<file path="src/rtl/ts_sync_pkg.sv">
// Shared types and defaults for MPEG-2 TS sync recovery.
// Optional flywheel loss tolerance is enabled by defining TS_SYNC_FLYWHEEL_EN.
package ts_sync_pkg;

    typedef enum logic [1:0] {
        HUNT   = 2'd0,
        VERIFY = 2'd1,
        LOCKED = 2'd2
    } ts_state_e;

    localparam int          DEF_PKT_LEN   = 188;
    localparam logic [7:0]  DEF_SYNC_BYTE = 8'h47;
    localparam int          CNT_W         = 8;

    function automatic logic [CNT_W-1:0] sat_inc(input logic [CNT_W-1:0] v);
        return (v == {CNT_W{1'b1}}) ? v : v + CNT_W'(1);
    endfunction

endpackage

</file>
<file path="src/rtl/ts_pos_counter.sv">
// Modulo-PKT_LEN byte position counter: 1-cycle registered update, advances only when enabled.
// Clear beats load-to-1, which beats the advance.
module ts_pos_counter #(
    parameter int PKT_LEN = 188,
    parameter int POS_W   = $clog2(PKT_LEN)
) (
    input  logic clk,
    input  logic rst,
    input  logic en,
    input  logic load_one,
    input  logic clr,
    output logic pos_zero
);

    logic [POS_W-1:0] pos;

    always_ff @(posedge clk) begin
        if (rst || clr) begin
            pos <= '0;
        end else if (load_one) begin
            pos <= POS_W'(1);
        end else if (en) begin
            pos <= (pos == POS_W'(PKT_LEN - 1)) ? '0 : pos + POS_W'(1);
        end
    end

    assign pos_zero = (pos == '0);

endmodule

</file>
<file path="src/rtl/ts_sync_module.sv">
// TS sync hunt/verify/lock for one byte lane; byte_out and valid_packet are 1 cycle after byte_in, no back-pressure.
// Define TS_SYNC_FLYWHEEL_EN to tolerate up to LOSS_COUNT-1 consecutive missed syncs while locked.
module ts_sync_module
    import ts_sync_pkg::*;
#(
    parameter int          PKT_LEN    = DEF_PKT_LEN,
    parameter logic [7:0]  SYNC_BYTE  = DEF_SYNC_BYTE,
    parameter int          LOCK_COUNT = 3,
    parameter int          LOSS_COUNT = 3
) (
    input  logic       clk,
    input  logic       rst,
    input  logic [7:0] byte_in,
    input  logic       byte_valid,
    output logic       valid_packet,
    output logic [7:0] byte_out
);

    if (LOCK_COUNT < 2 || LOCK_COUNT > 255) begin : g_lock_range
        $error("LOCK_COUNT must be within 2..255");
    end
    if (LOSS_COUNT < 1 || LOSS_COUNT > 255) begin : g_loss_range
        $error("LOSS_COUNT must be within 1..255");
    end

    localparam logic [CNT_W-1:0] LOCK_TH = CNT_W'(LOCK_COUNT);

    ts_state_e        state, state_d;
    logic [CNT_W-1:0] good_cnt, good_d, good_next;
    logic             is_sync, pos_zero;
    logic             go_hunt, load_one, pulse;

    assign is_sync   = (byte_in == SYNC_BYTE);
    assign good_next = sat_inc(good_cnt);

`ifdef TS_SYNC_FLYWHEEL_EN
    localparam logic [CNT_W-1:0] LOSS_TH = CNT_W'(LOSS_COUNT);
    logic [CNT_W-1:0] miss_cnt, miss_d, miss_next;
    assign miss_next = sat_inc(miss_cnt);
`endif

    ts_pos_counter #(
        .PKT_LEN (PKT_LEN)
    ) u_pos (
        .clk      (clk),
        .rst      (rst),
        .en       (byte_valid && (state != HUNT)),
        .load_one (load_one),
        .clr      (go_hunt),
        .pos_zero (pos_zero)
    );

    always_comb begin
        state_d  = state;
        good_d   = good_cnt;
        go_hunt  = 1'b0;
        load_one = 1'b0;
        pulse    = 1'b0;
`ifdef TS_SYNC_FLYWHEEL_EN
        miss_d   = miss_cnt;
`endif
        if (byte_valid) begin
            case (state)
                HUNT: begin
                    if (is_sync) begin
                        state_d  = VERIFY;
                        good_d   = CNT_W'(1);
                        load_one = 1'b1;
                    end
                end
                VERIFY: begin
                    if (pos_zero) begin
                        if (is_sync) begin
                            good_d = good_next;
                            if (good_next >= LOCK_TH) begin
                                state_d = LOCKED;
                                pulse   = 1'b1;
`ifdef TS_SYNC_FLYWHEEL_EN
                                miss_d  = '0;
`endif
                            end
                        end else begin
                            go_hunt = 1'b1;
                        end
                    end
                end
                LOCKED: begin
                    if (pos_zero) begin
                        if (is_sync) begin
                            good_d = good_next;
                            pulse  = 1'b1;
`ifdef TS_SYNC_FLYWHEEL_EN
                            miss_d = '0;
`endif
                        end else begin
`ifdef TS_SYNC_FLYWHEEL_EN
                            // Keep flywheeling on pos until the miss budget is spent.
                            miss_d = miss_next;
                            if (miss_next >= LOSS_TH) begin
                                go_hunt = 1'b1;
                            end
`else
                            go_hunt = 1'b1;
`endif
                        end
                    end
                end
                default: go_hunt = 1'b1;
            endcase
        end
        if (go_hunt) begin
            state_d = HUNT;
            good_d  = '0;
`ifdef TS_SYNC_FLYWHEEL_EN
            miss_d  = '0;
`endif
        end
    end

    always_ff @(posedge clk) begin
        if (rst) begin
            state        <= HUNT;
            good_cnt     <= '0;
            valid_packet <= 1'b0;
            byte_out     <= 8'h00;
`ifdef TS_SYNC_FLYWHEEL_EN
            miss_cnt     <= '0;
`endif
        end else begin
            state        <= state_d;
            good_cnt     <= good_d;
            valid_packet <= pulse;
`ifdef TS_SYNC_FLYWHEEL_EN
            miss_cnt     <= miss_d;
`endif
            if (byte_valid) begin
                byte_out <= byte_in;
            end
        end
    end

endmodule

</file>
<file path="config.mk">
export PLATFORM = asap7
export DESIGN_NAME = ts_sync_module
export DESIGN_NICKNAME = d
export VERILOG_FILES = /design/src/rtl/ts_sync_pkg.sv /design/src/rtl/ts_pos_counter.sv /design/src/rtl/ts_sync_module.sv
export SDC_FILE = /design/constraint.sdc
export NUM_CORES = 1
export LEC_CHECK = 0
export BUFFER_PORTS_ARGS = -buffer_cell BUFx2_ASAP7_75t_R
export CAP_MARGIN = 25
export CORE_MARGIN = 1
export CORE_UTILIZATION = 52
export CORNER = BC
export CTS_CLUSTER_DIAMETER = 40
export DETAILED_ROUTE_END_ITERATION = 7
export HOLD_SLACK_MARGIN = 2.0
export PLACE_DENSITY = 0.75
export SETUP_SLACK_MARGIN = 20.0
export SYNTH_ARGS = -nofsm -noshare
export SYNTH_HDL_FRONTEND = slang
export SYNTH_SLANG_ARGS = --single-unit
</file>
<file path="constraint.sdc">
# times in ps, capacitances in fF
create_clock -name clk -period 210 [get_ports clk]
set_input_delay 10.5 -clock clk [delete_from_list [all_inputs] [get_ports clk]]
set_output_delay 10.5 -clock clk [all_outputs]
set_load 0.5 [all_outputs]
</file>
<file path="asap7_excerpts/config.mk">
# From asap7/config.mk (excerpt)
# The design's config.mk overrides what is set with ?=.
export DONT_USE_CELLS          = *x1p*_ASAP7* *xp*_ASAP7*
export DONT_USE_CELLS          += SDF* ICG*
export IO_PLACER_H             ?= M4
export IO_PLACER_V             ?= M5
export PLACE_DENSITY ?= 0.60
export MIN_ROUTING_LAYER       ?= M2
export MIN_CLK_ROUTING_LAYER   ?= M4
export MAX_ROUTING_LAYER       ?= M7
</file>
<file path="asap7_excerpts/tech.lef">
# From asap7/lef/asap7_tech_1x_201209.lef (excerpt)
LAYER M1
  TYPE ROUTING ;
  DIRECTION VERTICAL ;
  PITCH 0.036 ;
  WIDTH 0.018 ;
END M1
LAYER M2
  TYPE ROUTING ;
  DIRECTION HORIZONTAL ;
  WIDTH 0.018 ;
  PITCH 0.045 0.036 ;
END M2
LAYER M3
  TYPE ROUTING ;
  DIRECTION VERTICAL ;
  PITCH 0.036 ;
  WIDTH 0.018 ;
END M3
LAYER M4
  TYPE ROUTING ;
  DIRECTION HORIZONTAL ;
  PITCH 0.048 ;
  WIDTH 0.024 ;
END M4
LAYER M5
  TYPE ROUTING ;
  DIRECTION VERTICAL ;
  PITCH 0.048 ;
  WIDTH 0.024 ;
END M5
LAYER M6
  TYPE ROUTING ;
  DIRECTION HORIZONTAL ;
  PITCH 0.064 ;
  WIDTH 0.032 ;
END M6
LAYER M7
  TYPE ROUTING ;
  DIRECTION VERTICAL ;
  PITCH 0.064 ;
  WIDTH 0.032 ;
  TYPE ROUTING ;
  DIRECTION VERTICAL ;
END M7
# From asap7/lef/asap7sc7p5t_28_R_1x_220121a.lef (excerpt)
SITE asap7sc7p5t
  CLASS CORE ;
  SIZE 0.054 BY 0.270 ;
END asap7sc7p5t
</file>
<file path="asap7_excerpts/setRC.tcl">
# From asap7/setRC.tcl (excerpt)
# Resistance in kohm and capacitance in fF, per um of wire. Final timing uses extracted values instead.
set_layer_rc -layer M2 -resistance 4.62311E-02 -capacitance 1.84542E-01
set_layer_rc -layer M3 -resistance 3.63251E-02 -capacitance 1.53955E-01
set_layer_rc -layer M4 -resistance 2.03083E-02 -capacitance 1.89434E-01
set_layer_rc -layer M5 -resistance 1.93005E-02 -capacitance 1.71593E-01
set_layer_rc -layer M6 -resistance 1.18619E-02 -capacitance 1.76146E-01
set_layer_rc -layer M7 -resistance 1.25311E-02 -capacitance 1.47030E-01
set_wire_rc -signal -resistance 3.23151E-02 -capacitance 1.73323E-01
set_wire_rc -clock -resistance 5.13971E-02 -capacitance 1.44549E-01
</file>
<file path="asap7_excerpts/cells.lib">
/* An excerpt, not the whole library; the values are those that the flow read. Cells: for some kinds
   of gate, the type with the most instances after synthesis. It also covers part of the worst setup
   path after synthesis. Some of that path's arcs have their delay table, with only the index points
   near the path's slews and loads. Units and nominal conditions, the same in each file, are given
   once. Other cells, attributes and tables are omitted. */
/* asap7/lib/NLDM/asap7sc7p5t_INVBUF_RVT_FF_nldm_220122.lib.gz */
library (asap7sc7p5t_INVBUF_RVT_FF_nldm_211120) {
  delay_model : table_lookup;
  capacitive_load_unit (1,ff);
  leakage_power_unit : "1pW";
  time_unit : "1ps";
  voltage_unit : "1V";
  input_threshold_pct_fall : 50;
  input_threshold_pct_rise : 50;
  nom_temperature : 0;
  nom_voltage : 0.77;
  output_threshold_pct_fall : 50;
  output_threshold_pct_rise : 50;
  slew_lower_threshold_pct_fall : 10;
  slew_lower_threshold_pct_rise : 10;
  slew_upper_threshold_pct_fall : 90;
  slew_upper_threshold_pct_rise : 90;
  operating_conditions (PVT_0P77V_0C) {
    process : 1;
    temperature : 0;
    voltage : 0.77;
  }
  lu_table_template (delay_template_7x7_x1) {
    variable_1 : input_net_transition;
    variable_2 : total_output_net_capacitance;
  }
  cell (BUFx6f_ASAP7_75t_R) {
    area : 0.1458;
    pin (Y) {
      direction : output;
      function : "A";
      max_capacitance : 184.32;
      timing () {
        related_pin : "A";
        timing_sense : positive_unate;
        timing_type : combinational;
        cell_fall (delay_template_7x7_x1) {
          index_1 ("10, 20");
          index_2 ("5.76, 11.52");
          values ( \
            "14.9841, 17.745", \
            "18.0847, 20.795" \
          );
        }
      }
    }
    pin (A) {
      direction : input;
      capacitance : 1.33316;
    }
  }
  cell (INVx1_ASAP7_75t_R) {
    area : 0.04374;
    leakage_power () {
      value : 32.6162;
    }
    pin (Y) {
      direction : output;
      function : "!A";
      max_capacitance : 46.08;
    }
    pin (A) {
      direction : input;
      capacitance : 0.683716;
    }
  }
}
/* asap7/lib/NLDM/asap7sc7p5t_OA_RVT_FF_nldm_211120.lib.gz */
library (asap7sc7p5t_OA_RVT_FF_nldm_211120) {
  cell (OA211x2_ASAP7_75t_R) {
    area : 0.11664;
    leakage_power () {
      value : 109.87;
    }
    pin (Y) {
      direction : output;
      function : "(A1 * B * C) + (A2 * B * C)";
      max_capacitance : 92.16;
    }
    pin (A1) {
      direction : input;
      capacitance : 0.541166;
    }
    pin (A2) {
      direction : input;
      capacitance : 0.570419;
    }
    pin (B) {
      direction : input;
      capacitance : 0.437017;
    }
    pin (C) {
      direction : input;
      capacitance : 0.447261;
    }
  }
}
/* asap7/lib/NLDM/asap7sc7p5t_SIMPLE_RVT_FF_nldm_211120.lib.gz */
library (asap7sc7p5t_SIMPLE_RVT_FF_nldm_250407) {
  lu_table_template (delay_template_7x7) {
    variable_1 : input_net_transition;
    variable_2 : total_output_net_capacitance;
  }
  cell (AND2x4_ASAP7_75t_R) {
    area : 0.1458;
    pin (Y) {
      direction : output;
      function : "(A * B)";
      max_capacitance : 184.32;
      timing () {
        related_pin : "A";
        timing_sense : positive_unate;
        timing_type : combinational;
        cell_fall (delay_template_7x7) {
          index_1 ("5, 10, 20");
          index_2 ("2.88, 5.76, 11.52");
          values ( \
            "14.2719, 16.503, 20.3198", \
            "15.9704, 18.202, 22.021", \
            "19.2737, 21.5035, 25.3264" \
          );
        }
      }
    }
    pin (A) {
      direction : input;
      capacitance : 1.12829;
    }
    pin (B) {
      direction : input;
      capacitance : 1.0873;
    }
  }
  cell (AND3x1_ASAP7_75t_R) {
    area : 0.08748;
    pin (Y) {
      direction : output;
      function : "(A * B * C)";
      max_capacitance : 46.08;
      timing () {
        related_pin : "C";
        timing_sense : positive_unate;
        timing_type : combinational;
        cell_rise (delay_template_7x7) {
          index_1 ("5, 10");
          index_2 ("0.72, 1.44");
          values ( \
            "17.1344, 19.7394", \
            "17.804, 20.4043" \
          );
        }
      }
    }
    pin (A) {
      direction : input;
      capacitance : 0.653322;
    }
    pin (B) {
      direction : input;
      capacitance : 0.612447;
    }
    pin (C) {
      direction : input;
      capacitance : 0.645417;
    }
  }
  cell (OR3x1_ASAP7_75t_R) {
    area : 0.08748;
    pin (Y) {
      direction : output;
      function : "(A) + (B) + (C)";
      max_capacitance : 46.08;
      timing () {
        related_pin : "C";
        timing_sense : positive_unate;
        timing_type : combinational;
        cell_fall (delay_template_7x7) {
          index_1 ("5, 10, 20");
          index_2 ("1.44, 2.88, 5.76");
          values ( \
            "22.3152, 26.5745, 33.9556", \
            "23.1986, 27.4568, 34.8433", \
            "24.8895, 29.1497, 36.5426" \
          );
        }
      }
    }
    pin (A) {
      direction : input;
      capacitance : 0.653695;
    }
    pin (B) {
      direction : input;
      capacitance : 0.613187;
    }
    pin (C) {
      direction : input;
      capacitance : 0.646268;
    }
  }
  cell (XOR2x2_ASAP7_75t_R) {
    area : 0.16038;
    pin (Y) {
      direction : output;
      function : "(A * !B) + (!A * B)";
      max_capacitance : 92.16;
      timing () {
        related_pin : "B";
        timing_sense : non_unate;
        timing_type : combinational;
        cell_rise (delay_template_7x7) {
          index_1 ("10, 20");
          index_2 ("1.44, 2.88, 5.76");
          values ( \
            "25.3921, 28.0178, 32.4869", \
            "28.3523, 30.9757, 35.4471" \
          );
        }
      }
    }
    pin (A) {
      direction : input;
      capacitance : 0.995826;
    }
    pin (B) {
      direction : input;
      capacitance : 1.08174;
    }
  }
}
/* asap7/lib/NLDM/asap7sc7p5t_SEQ_RVT_FF_nldm_220123.lib */
library (asap7sc7p5t_SEQ_RVT_FF_nldm_220123) {
  lu_table_template (delay_template_7x7) {
    variable_1 : input_net_transition;
    variable_2 : total_output_net_capacitance;
  }
  cell (DFFHQNx1_ASAP7_75t_R) {
    area : 0.2916;
    leakage_power () {
      value : 150.698;
    }
    pin (QN) {
      direction : output;
      function : "IQN";
      max_capacitance : 46.08;
      timing () {
        related_pin : "CLK";
        timing_sense : non_unate;
        timing_type : rising_edge;
        cell_fall (delay_template_7x7) {
          index_1 ("5, 10, 20");
          index_2 ("0.72, 1.44, 2.88");
          values ( \
            "32.221, 35.789, 41.5655", \
            "33.746, 37.3171, 43.095", \
            "36.461, 40.0331, 45.8049" \
          );
        }
      }
    }
    pin (CLK) {
      direction : input;
      capacitance : 0.52201;
    }
    pin (D) {
      direction : input;
      capacitance : 0.62135;
    }
    ff (IQN,IQNN) {
      clocked_on : "CLK";
      next_state : "!D";
    }
  }
}
</file>
# Yosys cells after proc, flatten, opt, wreduce, memory -nomap -nowiden
# Index checks and enable logic that the tools add are counted.
# W data, S select, Z words.
[word_totals]
reg_bits = 27
latch_bits = 0
ramBits = 0
mem_bits_ro = 0
in_bits = 11
out_inout_bits = 9
word_cells = 60
memories = 0
[op_classes]
add_sub_neg = 2
multipliers = 0
div = 0
magnitude_cmp = 1
n_eq_ne = 11
shift = 0
mux = 25
n_bitwise = 1
n_reduce_logical = 14
[op_table]
columns = ["operator", "count"]
rows = [
  ["$mux W8", 5],
  ["$add A8 B1 Y8 const B", 2],
  ["$eq A8 B8 Y1 const B", 2],
  ["$pmux W8 S2", 1],
  ["$mux W1", 12],
  ["$eq A8 B7 Y1 const B", 1],
  ["$ge A8 B2 Y1 const B", 1],
  ["$logic_not A8 Y1", 1],
  ["$mux W2", 4],
  ["$ne A2 B2 Y1 const B", 4],
  ["$reduce_bool A2 Y1", 4],
  ["$reduce_or A2 Y1", 4],
  ["$reduce_and A6 Y1", 1],
  ["$reduce_and A5 Y1", 1],
  ["$ne A2 B1 Y1 const B", 2],
  ["$pmux W1 S2", 2],
  ["$pmux W2 S2", 1],
  ["$eq A2 B1 Y1 const B", 1],
  ["$eq A2 B2 Y1 const B", 1],
  ["$logic_not A2 Y1", 1],
  ["$logic_and A1 B1 Y1", 1],
  ["$logic_or A1 B1 Y1", 1],
  ["$not A1 Y1", 1],
]

# Depth between registers and ports, before layout
[depth]
word_depth = 7
mapped_depth = 7
depth_no_buf = 5

# By module
# Synthesis repeated with hierarchy kept, for this count alone.
[hier_totals]
cells_unflattened = 196
area_unflattened_um2 = 24.378
[by_module_without_submodules]
columns = ["module", "n_inst", "cells_per_inst", "area_each_um2", "seq_area_each_um2"]
rows = [
  ["ts_sync_module", 1, 134, 16.607, 5.540],
  ["ts_pos_counter", 1, 62, 7.771, 2.333],
]

# Least setup slack after synthesis
# No wires, ideal clock.
[synth_timing]
kind = "register to register"
startpoint = "register state[0]"
endpoint = "register u_pos.pos[5]"
setup_ps = 15.3
arrival_ps = 189.0
t_required_ps = 194.7
setup_slack_ps = 5.7
path_stages_with_launch = 8
path_buffers = 2
synth_period_minus_slack_ps = 204.3
cell_sequence = "DFFHQNx1 > BUFx6f > AND2x4 > OR5x1 > BUFx2 > OR3x1 > XOR2x2 > AND3x1"
[synth_via]
elab_chain_cells = 6
word_cells_on_any_way = 12
classes_between = "eq/ne (2); mux (4); reduce/logical (6)"
[synth_rtl]
columns = ["item", "line_no", "text"]
rows = [
  ["start, declared", "ts_sync_module.sv:28", "ts_state_e state, state_d;"],
  ["start signal, assigned", "ts_sync_module.sv:130", "state <= state_d;"],
  ["$eq A2 B2 Y1 / $eq A2 B1 Y1 (equally long branches)", "ts_sync_module.sv:63", "case (state)"],
  ["$reduce_or A2 Y1 (no line)", "n/a", ""],
  ["$pmux W1 S2", "ts_sync_module.sv:63", ""],
  ["$mux W1", "ts_sync_module.sv:62", "if (byte_valid) begin"],
  ["$logic_or A1 B1 Y1", "ts_pos_counter.sv:18", "if (rst || clr) begin"],
  ["$reduce_or A2 Y1 (no line)", "n/a", ""],
  ["end signal, assigned", "ts_pos_counter.sv:23", "pos <= (pos == POS_W'(PKT_LEN - 1)) ? '0 : pos + POS_W'(1);"],
  ["end, declared", "ts_pos_counter.sv:15", "logic [POS_W-1:0] pos;"],
]
# Several ways; a longest one is shown, not always the timed one.
# A chain may end at the register's enable or synchronous reset.

# Worst setup path in the final report
[layout_timing]
startpoint = "register u_pos.pos[6]"
endpoint = "register good_cnt[0]"
[layout_via]
elab_chain_cells = 5
word_cells_on_any_way = 7
classes_between = "eq/ne (1); mux (3); reduce/logical (3)"
[layout_rtl]
columns = ["item", "line_no", "text"]
rows = [
  ["$logic_not A8 Y1 (*)", "ts_pos_counter.sv:27", "assign pos_zero = (pos == '0);"],
  ["$mux W1", "ts_sync_module.sv:72", "if (pos_zero) begin"],
  ["$pmux W1 S2", "ts_sync_module.sv:63", ""],
  ["$mux W1", "ts_sync_module.sv:62", ""],
  ["$reduce_or A2 Y1 (no line)", "n/a", ""],
  ["end signal, assigned", "ts_sync_module.sv:131", "good_cnt <= good_d;"],
  ["end, declared", "ts_sync_module.sv:29", "logic [CNT_W-1:0] good_cnt, good_d, good_next;"],
]
# Mark *: on every way between the ends. The rest lies on a longest branch, timed or not.

# Use of the excerpt's cells after synthesis
[synth_cells_by_type]
columns = ["cell_type", "count", "area_um2"]
rows = [
  ["INVx1", 28, 1.225],
  ["DFFHQNx1", 27, 7.873],
  ["OA211x2", 16, 1.866],
  ["OR3x1", 9, 0.787],
  ["AND3x1", 8, 0.700],
  ["XOR2x2", 4, 0.642],
  ["BUFx6f", 2, 0.292],
  ["AND2x4", 1, 0.146],
  ["types not in the excerpt (19)", 79, 7.888],
  ["all cells", 174, 21.418],
]

# Slew, load and delay along the worst setup path after synthesis
# No wires, ideal clock.
[synth_path_start]
kind = "register to register"
launch_clk_at_ps = 0.0
[synth_path_arcs]
columns = ["cell_type", "arc", "edge_in_out", "input_slew_ps", "fanout", "output_load_fF", "cell_delay_ps", "out_arrival_ps"]
rows = [
  ["DFFHQNx1", "CLK -> QN", "rise -> fall", 0.0, 1, 1.33, 33.7, 33.7],
  ["BUFx6f", "A -> Y", "fall -> fall", 16.7, 8, 6.19, 17.2, 51.0],
  ["AND2x4", "A -> Y", "fall -> fall", 8.9, 9, 6.93, 18.6, 69.6],
  ["OR5x1", "E -> Y", "fall -> fall", 12.6, 1, 0.58, 32.1, 101.7],
  ["BUFx2", "A -> Y", "fall -> fall", 10.7, 6, 5.13, 20.4, 122.1],
  ["OR3x1", "C -> Y", "fall -> fall", 15.8, 2, 1.68, 24.9, 147.0],
  ["XOR2x2", "B -> Y", "fall -> rise", 13.7, 1, 0.65, 25.0, 172.0],
  ["AND3x1", "C -> Y", "rise -> rise", 6.8, 1, 0.62, 17.0, 189.0],
]
[synth_capture]
arrival_ps = 189.0
t_required_ps = 194.7
setup_slack_ps = 5.7

==> out/metrics.yaml <==
floorplan:
  die_h_um: 8.42
  num_io_pins: 20
  die_area_um2: 70.8
  die_w_um: 8.42
  coreArea_um2: 39.6
  fp-row-count: 23
  start_util_pct: 54.1
route:
  vias: 1693
  routed_wl_um: 412
  vias_per_cell: 6.54
  routedWlPerCell_um: 1.59
  drc: 0
  drtPass1Iterations: 2
  drt_iter0_markers: 29
  postRouteAntennaNets: 0
global_routing:
  grt_max_degree: 17
  grt_usage_pct: 7.57
  grt_overflow: 0
  first_global_vias: 1620
  grt_pass1_wl_um: 697
outcome:
  outcome: "finished, final reports clean"
clocking:
  worstSkewPairLatency_ps: 37
  cts_tree: "built"
  path_clk_slew_ps: 33
  cts_made_buffers: 3
  cts.sinks: 27
  root_buffer: "BUFx2"
  cts_buffer_depth: 2
  cts_max_level: 1
sta:
  worstMarginPinSlew_ps: 55.4
  maxSlewViolCount: 0
  fin_skew_ps: 3.02
  hold_violations: 0
  setup_tns_ps: 0
  fmax_mhz: 5320
  rsz0062_at_grt: "true"
  hold_ws_ps: 3.74
  slew_headroom_pct: 82.7
  fin_crit_sh_pct: 89.5
  setup_violations: 0
  min_period_ps: 188
finish:
  multi_input_area_um2: 11.6
  syn_to_final_growth_pct: 20.8
  num_antenna_cells: 0
  fillCellCount: 211
  fin_util_pct: 65.4
  seq_area_um2: 7.87
  final_nets: 225
  layout_commonest_cell: "INVx1"
  layout.cells.non_filler: 259
  fin_area_um2: 25.9
  final_layout_size_suffix_gt1_share_pct: 39.4
  layout_common_cells: "INVx1, DFFHQNx1, BUFx2"
worst_setup_path:
  cp.arrival_ps: 217
  path_max_fanout: 5
  worstPathRequired_ps: 240
  end_kind: "flip-flop"
  slowest_delay_ps: 45
  crit_buf_inv: 0
  crit_slowest_cell: "DFFHQNx1"
  startpoint_type: "flip-flop"
  crit_type: "reg -> reg"
  crit_chain: "AND4x1 > AND2x2 > AND5x1 > OR2x2 > OA211x2"
  crit_family: "simple AND/OR/NAND/NOR gates"
place:
  place.gp.congestion: 0.512
  dp_cells: 243
  dpl.hpwl_um: 319
  placed_area_um2: 24.4
  portBuffers: 19
yosys:
  syn_inst: 174
  ys_warn_count: 1
  ys_ff_latch: 27
  synth.distinct_cells: 27
  yosysTopAreaCell: "DFFHQNx1"
  synth_nets: 185
  synth_top_area_share_pct: 36.8
  netlist_area_um2: 21.4
  syn_avg_cell_area_um2: 0.123
  synth.area.top_cells: "DFFHQNx1, OA211x2, NAND2x1"
  yosysSeqAreaShare_pct: 36.8
hold_path:
  min_path_type: "in -> reg"
pwr:
  ir_drop_v: 0.00386
  cellLeakagePower_nw: 17.4
  power_density_nw_per_um2: 12300
run:
  maxCapViolations: 0
-- path summary, 6_finish.rpt --
kind / from / endpoint / slack (ps) / cells past startpoint
worst max-delay path: u_pos.pos[6]$_SDFFE_PP0P_ / good_cnt[0]$_SDFFE_PP0P_ / 22 / 5
worst min-delay path: rst / valid_packet$_SDFF_PP0_ / 4 / 4
worst max register to register: u_pos.pos[6]$_SDFFE_PP0P_ / good_cnt[0]$_SDFFE_PP0P_ / 22 / 5
worst min register to register: good_cnt[4]$_SDFFE_PP0P_ / good_cnt[4]$_SDFFE_PP0P_ / 47 / 1
-- kinds of logic after synthesis --
family          count (synthesis)  share of synthesized area [%]
simple gates                   67                           29.7
compound gates                 40                           21.4
buf+inv                        36                           9.05
flops                          27                           36.8
xor+xnor                        4                           3.00
-- timing repair --
action | 4_1_cts | 5_1_grt
endpoints found under the hold margin | 1 | 0
hold buffers | 1 | 0
gates resized for setup | 1 | 2
setup buffers | 6 | 5
pin swaps | 1 | 2
setup endpoints to repair | 3 | 5
-- sequential cells by signal, summed over array words and instances, names as in the netlist --
signal / flops
byte_out: 8
good_cnt: 8
state: 2
valid_packet: 1
u_pos.pos: 8
-- worst reg2reg max path, stage by stage (launching register included) --
cell	delay [ps]
DFFHQNx1	45
AND4x1	31
AND2x2	20
AND5x1	38
OR2x2	25
OA211x2	21
-- through the flow --
step,setup WS (ps),total power [mW]
6_report,22.1,0.318
5_1_grt,16.8,0.327
4_1_cts,20.2,0.317
3_5_place_dp,10.1,0.239
3_3_place_gp,15.3,0.239
2_1_floorplan,16.2,0.228
-- layer usage --
layer	track usage, %	vias to the layer above	routed length [um]
M7	0	-	0
M6	0	0	0
M5	2.77	0	19
M4	1.20	22	23
M3	15.7	84	214
M2	17.2	899	156
M1	-	688	-
-- layout make-up --
| class | count | share of cell area, % |
|---|---|---|
| well taps | 46 | 5.19 |
| repair buffers | 41 | 13.0 |
| inverters | 30 | 5.24 |
| clock buffers | 4 | 1.13 |
| multi-input cells | 111 | 45.0 |
| flip-flops and latches | 27 | 30.4 |
-- Yosys cell counts --
cell type  number
AND2x2          4
AND2x4          1
AND3x1          8
AND4x1          9
AND5x1          1
AO21x1         10
AOI21x1         3
AOI221x1        3
BUFx2           4
BUFx6f          2
DFFHQNx1       27
INVx1          28
INVx2           1
INVx3           1
NAND2x1        16
NAND3x1         1
NOR2x1          3
OA211x2        16
OA21x2          3
OAI21x1         5
OR2x2           4
OR3x1           9
OR3x2           1
OR4x1           6
OR4x2           1
OR5x1           3
XOR2x2          4
-- report_power, final --
part	internal [mW]	switching (mW)	total (mW)
Sequential	0.197	0.00123	0.198
Combinational	0.0179	0.0190	0.0369
Clock	0.0257	0.0576	0.0833
Total	0.240	0.0778	0.318
Note: power is estimated with default switching activity, not from simulation.
